### config.mk
export PLATFORM = ihp-sg13g2
export DESIGN_NAME = cache_mem_arbiter_flat
export DESIGN_NICKNAME = d
export VERILOG_FILES = /design/src/rtl/cache_mem_arbiter_if.sv /design/src/rtl/cache_mem_arbiter.sv /design/src/flat_wrapper.sv
export SDC_FILE = /design/constraint.sdc
export NUM_CORES = 1
export LEC_CHECK = 0
export BUFFER_PORTS_ARGS = -buffer_cell sg13g2_buf_2
export CORE_AREA = 20 20 235 238
export CTS_CLUSTER_DIAMETER = 50
export DETAILED_ROUTE_END_ITERATION = 8
export DIE_AREA = 0 0 255 258
export HOLD_SLACK_MARGIN = 0.05
export PLACE_DENSITY = 0.85
export SKIP_LAST_GASP = 1
export SYNTH_ARGS = -nofsm -noshare
export SYNTH_HDL_FRONTEND = slang
export SYNTH_SLANG_ARGS = --single-unit
### constraint.sdc
create_clock -name clock -period 1.25 [get_ports clock]
set_clock_uncertainty 0.05 [all_clocks]
set_input_delay 0.375 -clock clock [delete_from_list [all_inputs] [get_ports clock]]
set_output_delay 0.375 -clock clock [all_outputs]
set_load 0.005 [all_outputs]
### src/rtl/cache_mem_arbiter_if.sv
// Bus bundle between the two cache controllers, the arbiter and the shared memory port.
// The arbiter takes the slave view; whatever drives requests and models memory takes the master view.
interface cache_mem_arbiter_if #(
  parameter int ADDR_SIZE = 32,
  parameter int DATA_SIZE = 128
);
  logic                 inst_rd_en;
  logic [ADDR_SIZE-1:0] inst_addr;
  logic                 inst_ack;
  logic [DATA_SIZE-1:0] inst_rd_data;

  logic                 data_rd_en;
  logic                 data_wr_en;
  logic [ADDR_SIZE-1:0] data_addr;
  logic [DATA_SIZE-1:0] data_wr_data;
  logic                 data_ack;
  logic [DATA_SIZE-1:0] data_rd_data;

  logic                 mem_rd_en;
  logic                 mem_wr_en;
  logic [ADDR_SIZE-1:0] mem_addr;
  logic [DATA_SIZE-1:0] mem_wr_data;
  logic [DATA_SIZE-1:0] mem_rd_data;
  logic                 mem_ack;

  modport slave (
    input  inst_rd_en, inst_addr,
    input  data_rd_en, data_wr_en, data_addr, data_wr_data,
    input  mem_rd_data, mem_ack,
    output inst_ack, inst_rd_data,
    output data_ack, data_rd_data,
    output mem_rd_en, mem_wr_en, mem_addr, mem_wr_data
  );

  modport master (
    output inst_rd_en, inst_addr,
    output data_rd_en, data_wr_en, data_addr, data_wr_data,
    output mem_rd_data, mem_ack,
    input  inst_ack, inst_rd_data,
    input  data_ack, data_rd_data,
    input  mem_rd_en, mem_wr_en, mem_addr, mem_wr_data
  );
endinterface

### src/rtl/cache_mem_arbiter.sv
// Round-robin arbiter sharing one memory port between the I-cache and D-cache controllers.
// The winning request is latched in Idle and held stable on the memory bus until mem_ack.
module cache_mem_arbiter #(
  parameter int ADDR_SIZE = 32,
  parameter int DATA_SIZE = 128
) (
  input  logic                clock,
  input  logic                reset,
  cache_mem_arbiter_if.slave  bus
);

  typedef enum logic [1:0] {
    IDLE       = 2'd0,
    SERVE_INST = 2'd1,
    SERVE_DATA = 2'd2
  } state_e;

  state_e               state_q, state_d;
  logic                 last_grant_q, last_grant_d;  // 0 = inst, 1 = data
  logic [ADDR_SIZE-1:0] addr_q, addr_d;
  logic [DATA_SIZE-1:0] wr_data_q, wr_data_d;
  logic                 op_wr_q, op_wr_d;

  logic inst_req;
  logic data_req;
  logic grant_data;

  assign inst_req   = bus.inst_rd_en;
  assign data_req   = bus.data_rd_en | bus.data_wr_en;
  // On a tie the requester that did not win last time gets the port.
  assign grant_data = data_req & (~inst_req | ~last_grant_q);

  // NOTE: reset is synchronous, so it lives inside the clocked branch rather than in the sensitivity list.
  always_ff @(posedge clock) begin
    if (reset) begin
      state_q      <= IDLE;
      last_grant_q <= 1'b1;
      addr_q       <= '0;
      wr_data_q    <= '0;
      op_wr_q      <= 1'b0;
    end else begin
      state_q      <= state_d;
      last_grant_q <= last_grant_d;
      addr_q       <= addr_d;
      wr_data_q    <= wr_data_d;
      op_wr_q      <= op_wr_d;
    end
  end

  // NOTE: every signal gets a hold-value default up front so no path through the case infers a latch.
  always_comb begin
    state_d      = state_q;
    last_grant_d = last_grant_q;
    addr_d       = addr_q;
    wr_data_d    = wr_data_q;
    op_wr_d      = op_wr_q;
    case (state_q)
      IDLE: begin
        if (grant_data) begin
          state_d   = SERVE_DATA;
          addr_d    = bus.data_addr;
          wr_data_d = bus.data_wr_data;
          op_wr_d   = bus.data_wr_en;  // write wins over a simultaneous read
        end else if (inst_req) begin
          state_d   = SERVE_INST;
          addr_d    = bus.inst_addr;
          wr_data_d = '0;
          op_wr_d   = 1'b0;
        end
      end
      SERVE_INST: begin
        if (bus.mem_ack) begin
          state_d      = IDLE;
          last_grant_d = 1'b0;
        end
      end
      SERVE_DATA: begin
        if (bus.mem_ack) begin
          state_d      = IDLE;
          last_grant_d = 1'b1;
        end
      end
      default: state_d = IDLE;
    endcase
  end

  always_comb begin
    bus.mem_rd_en    = 1'b0;
    bus.mem_wr_en    = 1'b0;
    bus.mem_addr     = '0;
    bus.mem_wr_data  = '0;
    bus.inst_ack     = 1'b0;
    bus.inst_rd_data = '0;
    bus.data_ack     = 1'b0;
    bus.data_rd_data = '0;
    if (state_q != IDLE) begin
      bus.mem_rd_en   = ~op_wr_q;
      bus.mem_wr_en   = op_wr_q;
      bus.mem_addr    = addr_q;
      bus.mem_wr_data = wr_data_q;
    end
    case (state_q)
      SERVE_INST: begin
        bus.inst_ack = bus.mem_ack;
        if (bus.mem_ack) bus.inst_rd_data = bus.mem_rd_data;
      end
      SERVE_DATA: begin
        bus.data_ack = bus.mem_ack;
        if (bus.mem_ack) bus.data_rd_data = bus.mem_rd_data;
      end
      default: ;
    endcase
  end

endmodule
### src/flat_wrapper.sv
// flat-port wrapper written by rule: the top's interface ports become plain ports
module cache_mem_arbiter_flat 
#(
  parameter int ADDR_SIZE = 32,
  parameter int DATA_SIZE = 128
)
  (clock, reset, bus_inst_rd_en, bus_inst_addr, bus_data_rd_en, bus_data_wr_en, bus_data_addr, bus_data_wr_data, bus_mem_rd_data, bus_mem_ack, bus_inst_ack, bus_inst_rd_data, bus_data_ack, bus_data_rd_data, bus_mem_rd_en, bus_mem_wr_en, bus_mem_addr, bus_mem_wr_data);
  cache_mem_arbiter_if #(.ADDR_SIZE(ADDR_SIZE), .DATA_SIZE(DATA_SIZE)) bus_i ();
  input  logic clock;
  input  logic reset;
  input wire logic [$bits(bus_i.inst_rd_en)-1:0] bus_inst_rd_en;
  input wire logic [$bits(bus_i.inst_addr)-1:0] bus_inst_addr;
  input wire logic [$bits(bus_i.data_rd_en)-1:0] bus_data_rd_en;
  input wire logic [$bits(bus_i.data_wr_en)-1:0] bus_data_wr_en;
  input wire logic [$bits(bus_i.data_addr)-1:0] bus_data_addr;
  input wire logic [$bits(bus_i.data_wr_data)-1:0] bus_data_wr_data;
  input wire logic [$bits(bus_i.mem_rd_data)-1:0] bus_mem_rd_data;
  input wire logic [$bits(bus_i.mem_ack)-1:0] bus_mem_ack;
  output wire logic [$bits(bus_i.inst_ack)-1:0] bus_inst_ack;
  output wire logic [$bits(bus_i.inst_rd_data)-1:0] bus_inst_rd_data;
  output wire logic [$bits(bus_i.data_ack)-1:0] bus_data_ack;
  output wire logic [$bits(bus_i.data_rd_data)-1:0] bus_data_rd_data;
  output wire logic [$bits(bus_i.mem_rd_en)-1:0] bus_mem_rd_en;
  output wire logic [$bits(bus_i.mem_wr_en)-1:0] bus_mem_wr_en;
  output wire logic [$bits(bus_i.mem_addr)-1:0] bus_mem_addr;
  output wire logic [$bits(bus_i.mem_wr_data)-1:0] bus_mem_wr_data;
  assign bus_i.inst_rd_en = bus_inst_rd_en;
  assign bus_i.inst_addr = bus_inst_addr;
  assign bus_i.data_rd_en = bus_data_rd_en;
  assign bus_i.data_wr_en = bus_data_wr_en;
  assign bus_i.data_addr = bus_data_addr;
  assign bus_i.data_wr_data = bus_data_wr_data;
  assign bus_i.mem_rd_data = bus_mem_rd_data;
  assign bus_i.mem_ack = bus_mem_ack;
  assign bus_inst_ack = bus_i.inst_ack;
  assign bus_inst_rd_data = bus_i.inst_rd_data;
  assign bus_data_ack = bus_i.data_ack;
  assign bus_data_rd_data = bus_i.data_rd_data;
  assign bus_mem_rd_en = bus_i.mem_rd_en;
  assign bus_mem_wr_en = bus_i.mem_wr_en;
  assign bus_mem_addr = bus_i.mem_addr;
  assign bus_mem_wr_data = bus_i.mem_wr_data;
  cache_mem_arbiter #(.ADDR_SIZE(ADDR_SIZE), .DATA_SIZE(DATA_SIZE)) u_core (.clock(clock), .reset(reset), .bus(bus_i));
endmodule
==> After elaboration in Yosys (flattened, before gate mapping) <==
Cells that the tools add are included.
{ "op_classes": {"n_eq_ne": 6, "muxes": 22, "bitwise_logic": 6, "n_reduce_logical": 8} }
{ "op_table": {"columns": ["operator", "count"], "rows": [
  ["$mux W128", 6],
  ["$mux W32", 3],
  ["$mux W1", 8],
  ["$mux W2", 3],
  ["$reduce_bool A2 Y1", 3],
  ["$ne A2 B2 Y1 const B", 2],
  ["$pmux W2 S2", 1],
  ["$reduce_and A2 Y1", 2],
  ["$ne A3 B2 Y1 const B", 1],
  ["$not A1 Y1", 3],
  ["$reduce_and A3 Y1", 1],
  ["$eq A2 B1 Y1 const B", 1],
  ["$eq A2 B2 Y1 const B", 1],
  ["$logic_not A2 Y1", 1],
  ["$ne A2 B1 Y1 const B", 1],
  ["$or A1 B1 Y1", 2],
  ["$pmux W1 S2", 1],
  ["$reduce_or A2 Y1", 1],
  ["$and A1 B1 Y1", 1]
]} }
{ "word_totals": {"reg_bits": 164, "out_inout_bits": 420} }

==> Depth between registers and ports, before layout <==
Gate-level depths: netlist (run 1).
{ "logic_depth": {"ltp_word": 5, "ltp_mapped": 8, "depth_no_buf": 4} }

==> Worst setup path before layout (run 1) <==
OpenSTA, ideal clock, no wires.
{ "synth_timing": {"path_kind": "input-to-output", "startpoint": "input port bus_mem_ack", "endpoint": "output port bus_inst_rd_data[100]", "t_arrival_ns": 0.888, "setup_slack_ns": -0.063, "stages": 6, "cell_sequence": "inv_1 > nor3_1 > buf_1 > buf_4 > buf_2 > and2_1"} }
{ "synth_between": {"elab_chain_len": 2} }
{ "synth_rtl": {"columns": ["element", "line_no", "text"], "rows": [
  ["start: declaration", "flat_wrapper.sv:18", "input wire logic [$bits(bus_i.mem_ack)-1:0] bus_mem_ack;"],
  ["$mux W128", "cache_mem_arbiter.sv:105", "if (bus.mem_ack) bus.inst_rd_data = bus.mem_rd_data;"],
  ["$mux W128", "cache_mem_arbiter.sv:102", "case (state_q)"],
  ["end: declaration", "flat_wrapper.sv:20", "output wire logic [$bits(bus_i.inst_rd_data)-1:0] bus_inst_rd_data;"]
]} }
Every way passes these cells.

==> Worst setup path in the final report (run 1) <==
{ "layout_timing": {"startpoint": "register u_core.state_q[0]", "endpoint": "output port bus_inst_rd_data[113]"} }
{ "layout_between": {"elab_chain_len": 2} }
{ "layout_rtl": {"columns": ["element", "line_no", "text"], "rows": [
  ["start: declaration", "cache_mem_arbiter.sv:18", "state_e state_q, state_d;"],
  ["start signal: assignment", "cache_mem_arbiter.sv:42", "state_q <= state_d;"],
  ["$eq A2 B1 Y1", "cache_mem_arbiter.sv:102", null],
  ["$mux W128", "cache_mem_arbiter.sv:102", null]
]} }
Every way passes these cells.

==> flow_metrics.tcl, run 1 <==
set metrics [dict create \
    drc_errors 0 \
    crit_chain "buf_8 -> inv_8 -> nor3_2 -> buf_8 -> buf_16 -> buf_16 -> buf_16 -> and2_1 -> buf_2" \
    synthMuxAreaShare 0.00106 \
    critPathTopFamily "buffers and inverters" \
    area_growth_pct 84.6 \
    path_clk_slew_ns 0.03 \
    ys_seq_area_frac 0.468 \
    grt_max_degree 17 \
    fin_ws_ns -0.532 \
    p_leak_nw 1270 \
    cts_max_level 5 \
    yosysUniqueCellTypes 22 \
    gp_congestion 0.762 \
    slowest_stage "dfrbpq_2" \
    numPortBuffers 745 \
    end_kind "output pin" \
    cts_sinks 164 \
    syn-mean-instance-area_um2 15.5 \
    hold_viol 0 \
    gr-usage-metal4 0.0220 \
    root_buffer "buf_8" \
    setup_violations 483 \
    core-area_mm2 0.0454 \
    relSlewSlack 0.920 \
    dieArea_mm2 0.0658 \
    hpwl_mm 64.0 \
    synthesis.area_mm2 0.0172 \
    path_class "flip-flop to output pin" \
    antenna_cells 0 \
    die_w_um 255 \
    clock_latency_ns 0.37 \
    ir_worst_vdd_uv 11100 \
    synthFlopType "dfrbpq_1" \
    final_area_mm2 0.0317 \
    synth_simple_gate_area_frac 0.283 \
    required_ns 0.83 \
    taps 0 \
    die_y_um 258 \
    grtUsagemetal2 0.364 \
    drtPass1Iterations 5 \
    layout_commonest_cell "buf_2" \
    drv_fanout 1 \
    drive_above_1_share 0.451 \
    busiest_layer "Metal2" \
    grt_pass1_vias 12300 \
    fmax_mhz 561 \
    crit_buf_inv 7 \
    synth_comb_area_leader "simple AND/OR/NAND/NOR gates" \
    power_density_mw_per_mm2 558 \
    rsz0062_at_grt "true" \
    grt_pass1_wl_mm 105 \
    fin_tns_setup_ns -196.38 \
    final_cell_mix "buf_2, and2_1, tiehi" \
    max_stage_delay_ns 0.20 \
    vias 13500 \
    maxSlewViolCount 0 \
    wl_per_cell_um 37.6 \
    drt-initial-drc-count 1173 \
    ys_seq_elements 164 \
    antenna_found_initial 0 \
    synthXorXnorAreaFrac 0 \
    fp-row-count 56 \
    finalCritPeriodShare 1.43 \
    period_needed_ns 1.78 \
    cts_tree "built" \
    synth-compound-area-share 0.158 \
    cts_buffers 49 \
    drv_cap 0 \
    crit_fanout 8 \
    status "finished with violations" \
    worstSetupStartpointType "flip-flop" \
    ios 746 \
    hold_buffers 0 \
    num-nets-final 2574 \
    violations "max-fanout violations, negative setup slack" \
    overflow 0 \
    use_metal3 0.216 \
    clockBufferDepth 3 \
    worstHoldPathType "primary input to flip-flop" \
    gr-usage-all-layers 0.146 \
    routed_via_density 5.99 \
    max_slew.worst_pin.slew_ns 0.199 \
    dpl-instance-area_mm2 0.0266 \
    syn_inst 1109 \
    dpl_worst_slack_ns -0.470 \
    postRouteAntennaNets 0 \
    wl_mm 84.6 \
    initial_core_util 0.378 \
    cpMostUsedCell "buf_16" \
    yosys_warnings 1 \
    worstPathArrival_ns 1.36 \
]
worst reg2reg max path, stage delays in order, from the launching register on:
cell	delay [ns]
dfrbpq_2	0.19
buf_2	0.08
buf_1	0.07
buf_1	0.06
buf_1	0.06
buf_1	0.06
buf_1	0.06
buf_1	0.06
buf_1	0.06
buf_1	0.06
buf_1	0.06
buf_1	0.06
buf_1	0.07
buf_1	0.06
buf_1	0.06
buf_1	0.07
buf_1	0.07
buf_1	0.07
buf_1	0.07
buf_1	0.06
nor3_1	0.09
routing by layer:
metal / vias up / wire [um]
Metal1: 5947 / -
Metal2: 6449 / 41700
Metal3: 1039 / 33900
Metal4: 36 / 8820
Metal5: - / 208
cell usage after synthesis (3+ instances only):
| library cell | count | area (um^2) |
|---|---|---|
| dfrbpq_1 | 164 | 8030 |
| a21o_1 | 32 | 406 |
| buf_2 | 45 | 408 |
| nor2_1 | 133 | 965 |
| o21ai_1 | 66 | 599 |
| a22oi_1 | 129 | 1400 |
| a21oi_1 | 33 | 299 |
| buf_4 | 3 | 43.5 |
| inv_1 | 5 | 27.2 |
| nand2_1 | 3 | 21.8 |
| and2_1 | 417 | 3780 |
| buf_1 | 37 | 269 |
| buf_8 | 29 | 684 |
final cells by class:
type,count,area [um^2]
inverter,5,41.7
tie,164,1190
multi-input combinational,823,7620
clock inverter,4,21.8
timing repair buffer,1041,13300
sequential,164,8040
fill,1851,13700
clock buffer,49,1500
registers in the layout (all words and copies together), names as in the netlist:
register             flops
u_core.wr_data_q       128
u_core.addr_q           32
u_core.state_q           2
u_core.last_grant_q      1
u_core.op_wr_q           1
timing repair:
item / in CTS / in global routing
pin swaps: 20 / 105
setup buffers: 40 / 33
hold endpoints to repair: 0 / 0
setup endpoints to repair: 439 / 563
resized for setup: 112 / 169
cell families after synthesis:
logic type	after synthesis
AND/OR/NAND/NOR	561
buffers and inverters	121
AO/OA/AOI/OAI	261
flip-flops	164
multiplexers	1
other	1
through the flow:
stage               cells  hold WS (ns)  utilization  power, mW
floorplan            1272         0.221            -       9.27
CTS                  2231         0.125        0.647       16.7
detailed placement   2140         0.246        0.585       10.7
global route         2250        0.0924        0.698       18.2
global placement     2136         0.240        0.584       10.6
finish               2250         0.146        0.698       17.7
path summary, 6_finish.rpt:
kind                                                        start                           endpoint  slack [ns]  cells after the start
worst max register to register     u_core.state_q[0]$_SDFFE_PP0P_     u_core.state_q[1]$_SDFFE_PP0P_       -0.43                     20
worst min-delay path                         bus_data_wr_data[90]  u_core.wr_data_q[90]$_SDFFE_PP0P_        0.15                      3
worst max-delay path               u_core.state_q[0]$_SDFFE_PP0P_              bus_inst_rd_data[113]       -0.53                      9
worst min register to register  u_core.wr_data_q[25]$_SDFFE_PP0P_  u_core.wr_data_q[25]$_SDFFE_PP0P_        0.25                      2
power by group:
group | switching (mW) | internal [mW]
sequential | 0.160 | 7.62
clock | 1.86 | 3.81
combinational | 1.76 | 2.49
total | 3.77 | 13.9
No activity file was read; power rests on OpenSTA's default activity.
==> run 2, diff against run 1 <==
CORE_AREA = 18 18 239 242   (was 20 20 235 238)
DIE_AREA = 0 0 257 260   (was 0 0 255 258)
MAX_ROUTING_LAYER = Metal4   (was unset)
PLACE_DENSITY = 0.81   (was 0.85)
==> flow_metrics.tcl, run 2 (synthesis results as in run 1) <==
set metrics [dict create \
    dpl_worst_slack_ns -0.448 \
    final_area_mm2 0.0313 \
    ios 746 \
    drive_above_1_share 0.455 \
    p_leak_nw 1500 \
    die_w_um 257 \
    rsz0062_at_grt "true" \
    power.switching_mw 3.62 \
    hold_viol 0 \
    grt_pass1_vias 12300 \
    cts_sinks 164 \
    multiInputGateArea_mm2 0.00763 \
    rr_endpoint "u_core.addr_q[9]$_SDFFE_PP0P_" \
    layout_commonest_cell "buf_2" \
    numPortBuffers 745 \
    clockBufferDepth 3 \
    vias 12900 \
    p_int_mw 13.8 \
    crit_fanout 8 \
    swShare 0.208 \
    largest_reg_flops 128 \
    overflow 0 \
    required_ns 0.83 \
    end_kind "output pin" \
    violations "max-fanout violations, negative setup slack" \
    grt_pass1_wl_mm 104 \
    gp_congestion 0.974 \
    worstHoldPathType "primary input to flip-flop" \
    fin_cells 2226 \
    path_clk_slew_ns 0.02 \
    p_clk_frac 0.323 \
    drtPass1Iterations 5 \
    max_slew.worst_pin.slew_ns 0.213 \
    hpwl_mm 63.3 \
    worstSetupStartpointType "flip-flop" \
    wl_per_cell_um 35.7 \
    core-area_mm2 0.0491 \
    cts_max_level 5 \
    max_stage_delay_ns 0.20 \
    clock_latency_ns 0.36 \
    fin_tns_setup_ns -170.74 \
    setup_violations 550 \
    hold_buffers 0 \
    power_frac_seq 0.447 \
    period_needed_ns 1.70 \
    initial_core_util 0.349 \
    root_buffer "buf_8" \
    worstPathArrival_ns 1.27 \
    reg2reg_depth 11 \
    crit_buf_inv 6 \
    postRouteAntennaNets 0 \
    critPathTopFamily "buffers and inverters" \
    power_frac_comb 0.230 \
    maxSlewViolCount 0 \
    cp_num_cells 8 \
    wl_mm 79.5 \
    fin_ws_ns -0.449 \
    taps 0 \
    relSlewSlack 0.915 \
    area_growth_pct 82.5 \
    rr_startpoint "u_core.state_q[0]$_SDFFE_PP0P_" \
    seq_area_mm2 0.00804 \
    regMostFlops "u_core.wr_data_q" \
    path_class "flip-flop to output pin" \
    finalCritPeriodShare 1.36 \
    dieArea_mm2 0.0668 \
    dp_cells 2144 \
    cts_tree "built" \
    die_y_um 260 \
    crit_chain "buf_2 -> or2_1 -> buf_8 -> buf_16 -> buf_16 -> buf_16 -> and2_1 -> buf_2" \
    status "finished with violations" \
    drv_cap 0 \
    slowest_stage "dfrbpq_2" \
    power_density_mw_per_mm2 556 \
    crit_start "u_core.state_q[0]$_SDFFE_PP0P_" \
    antenna_found_initial 2 \
    grt_max_degree 17 \
    fp-row-count 59 \
    cpMostUsedCell "buf_16" \
    gr-usage-all-layers 0.194 \
    fmax_mhz 589 \
    drc_errors 0 \
    final_cell_mix "buf_2, and2_1, tiehi" \
    routed_via_density 5.78 \
    cts_buffers 49 \
    ir_worst_vdd_uv 15700 \
    dpl-instance-area_mm2 0.0269 \
    r2r_setup_slack_ns -0.16 \
    drt-initial-drc-count 1032 \
    crit_path_end "bus_mem_wr_data[75]" \
    top_regs "u_core.wr_data_q (128), u_core.addr_q (32), u_core.state_q (2)" \
    num-nets-final 2549 \
    drv_fanout 1 \
    fillers 2255 \
]
## run 2: cell count changes in the layout (fill, tap and decap cells not counted), sizes merged
cell,previous run,this run
antennanp,0,1
buf,1090,1065
## run 2: power by group through the flow
stage               Clock [mW]  Sequential [mW]  Combinational [mW]
floorplan                    0             7.76                1.51
global placement             0             7.81                2.90
detailed placement           0             7.82                2.98
CTS                       5.64             7.77                3.43
global route              5.90             7.81                4.22
finish                    5.61             7.78                4.00
## run 2: worst min path at each step
| stage | from | to | cells after the start |
|---|---|---|---|
| final | bus_data_wr_data[36] | u_core.wr_data_q[36]$_SDFFE_PP0P_ | 3 |
| after global routing | bus_data_wr_data[29] | u_core.wr_data_q[29]$_SDFFE_PP0P_ | 3 |
| after CTS | bus_data_wr_data[92] | u_core.wr_data_q[92]$_SDFFE_PP0P_ | 3 |
| after detailed placement | u_core.wr_data_q[9]$_SDFFE_PP0P_ | u_core.wr_data_q[9]$_SDFFE_PP0P_ | 2 |
| after global placement | u_core.wr_data_q[124]$_SDFFE_PP0P_ | u_core.wr_data_q[124]$_SDFFE_PP0P_ | 2 |
| after floorplan | u_core.state_q[0]$_SDFFE_PP0P_ | u_core.state_q[1]$_SDFFE_PP0P_ | 1 |
## run 2: repair_timing
action / 4_1_cts / 5_1_grt
pin swaps: 20 / 151
gates resized for setup: 116 / 139
setup endpoints to repair: 517 / 582
setup buffers: 25 / 19
## run 2: through the flow
stage          total power, mW  hold WS (ns)  utilization
3_5_place_dp              10.8         0.246        0.547
2_1_floorplan             9.27         0.221            -
5_1_grt                   17.9         0.129        0.637
4_1_cts                   16.8         0.125        0.603
6_report                  17.4         0.152        0.637
3_3_place_gp              10.7         0.239        0.546
## run 2: cell type report
class / instances / area share
timing repair buffer: 1016 / 0.411
sequential: 164 / 0.257
multi-input combinational: 823 / 0.244
clock buffer: 49 / 0.0480
tie: 164 / 0.0380
inverter: 5 / 0.00110
clock inverter: 4 / 0.000695
antenna: 1 / 0.000174
## run 2: worst min-delay path, stage by stage
cell and delay [ns]:
buf_2 0.06, a22oi_1 0.07, nor2_1 0.03
## run 2: per-layer routing
metal | wire, um | track usage
Metal2 | 39200 | 0.347
Metal3 | 32200 | 0.207
Metal4 | 8110 | 0.0240
Metal5 | 0 | -
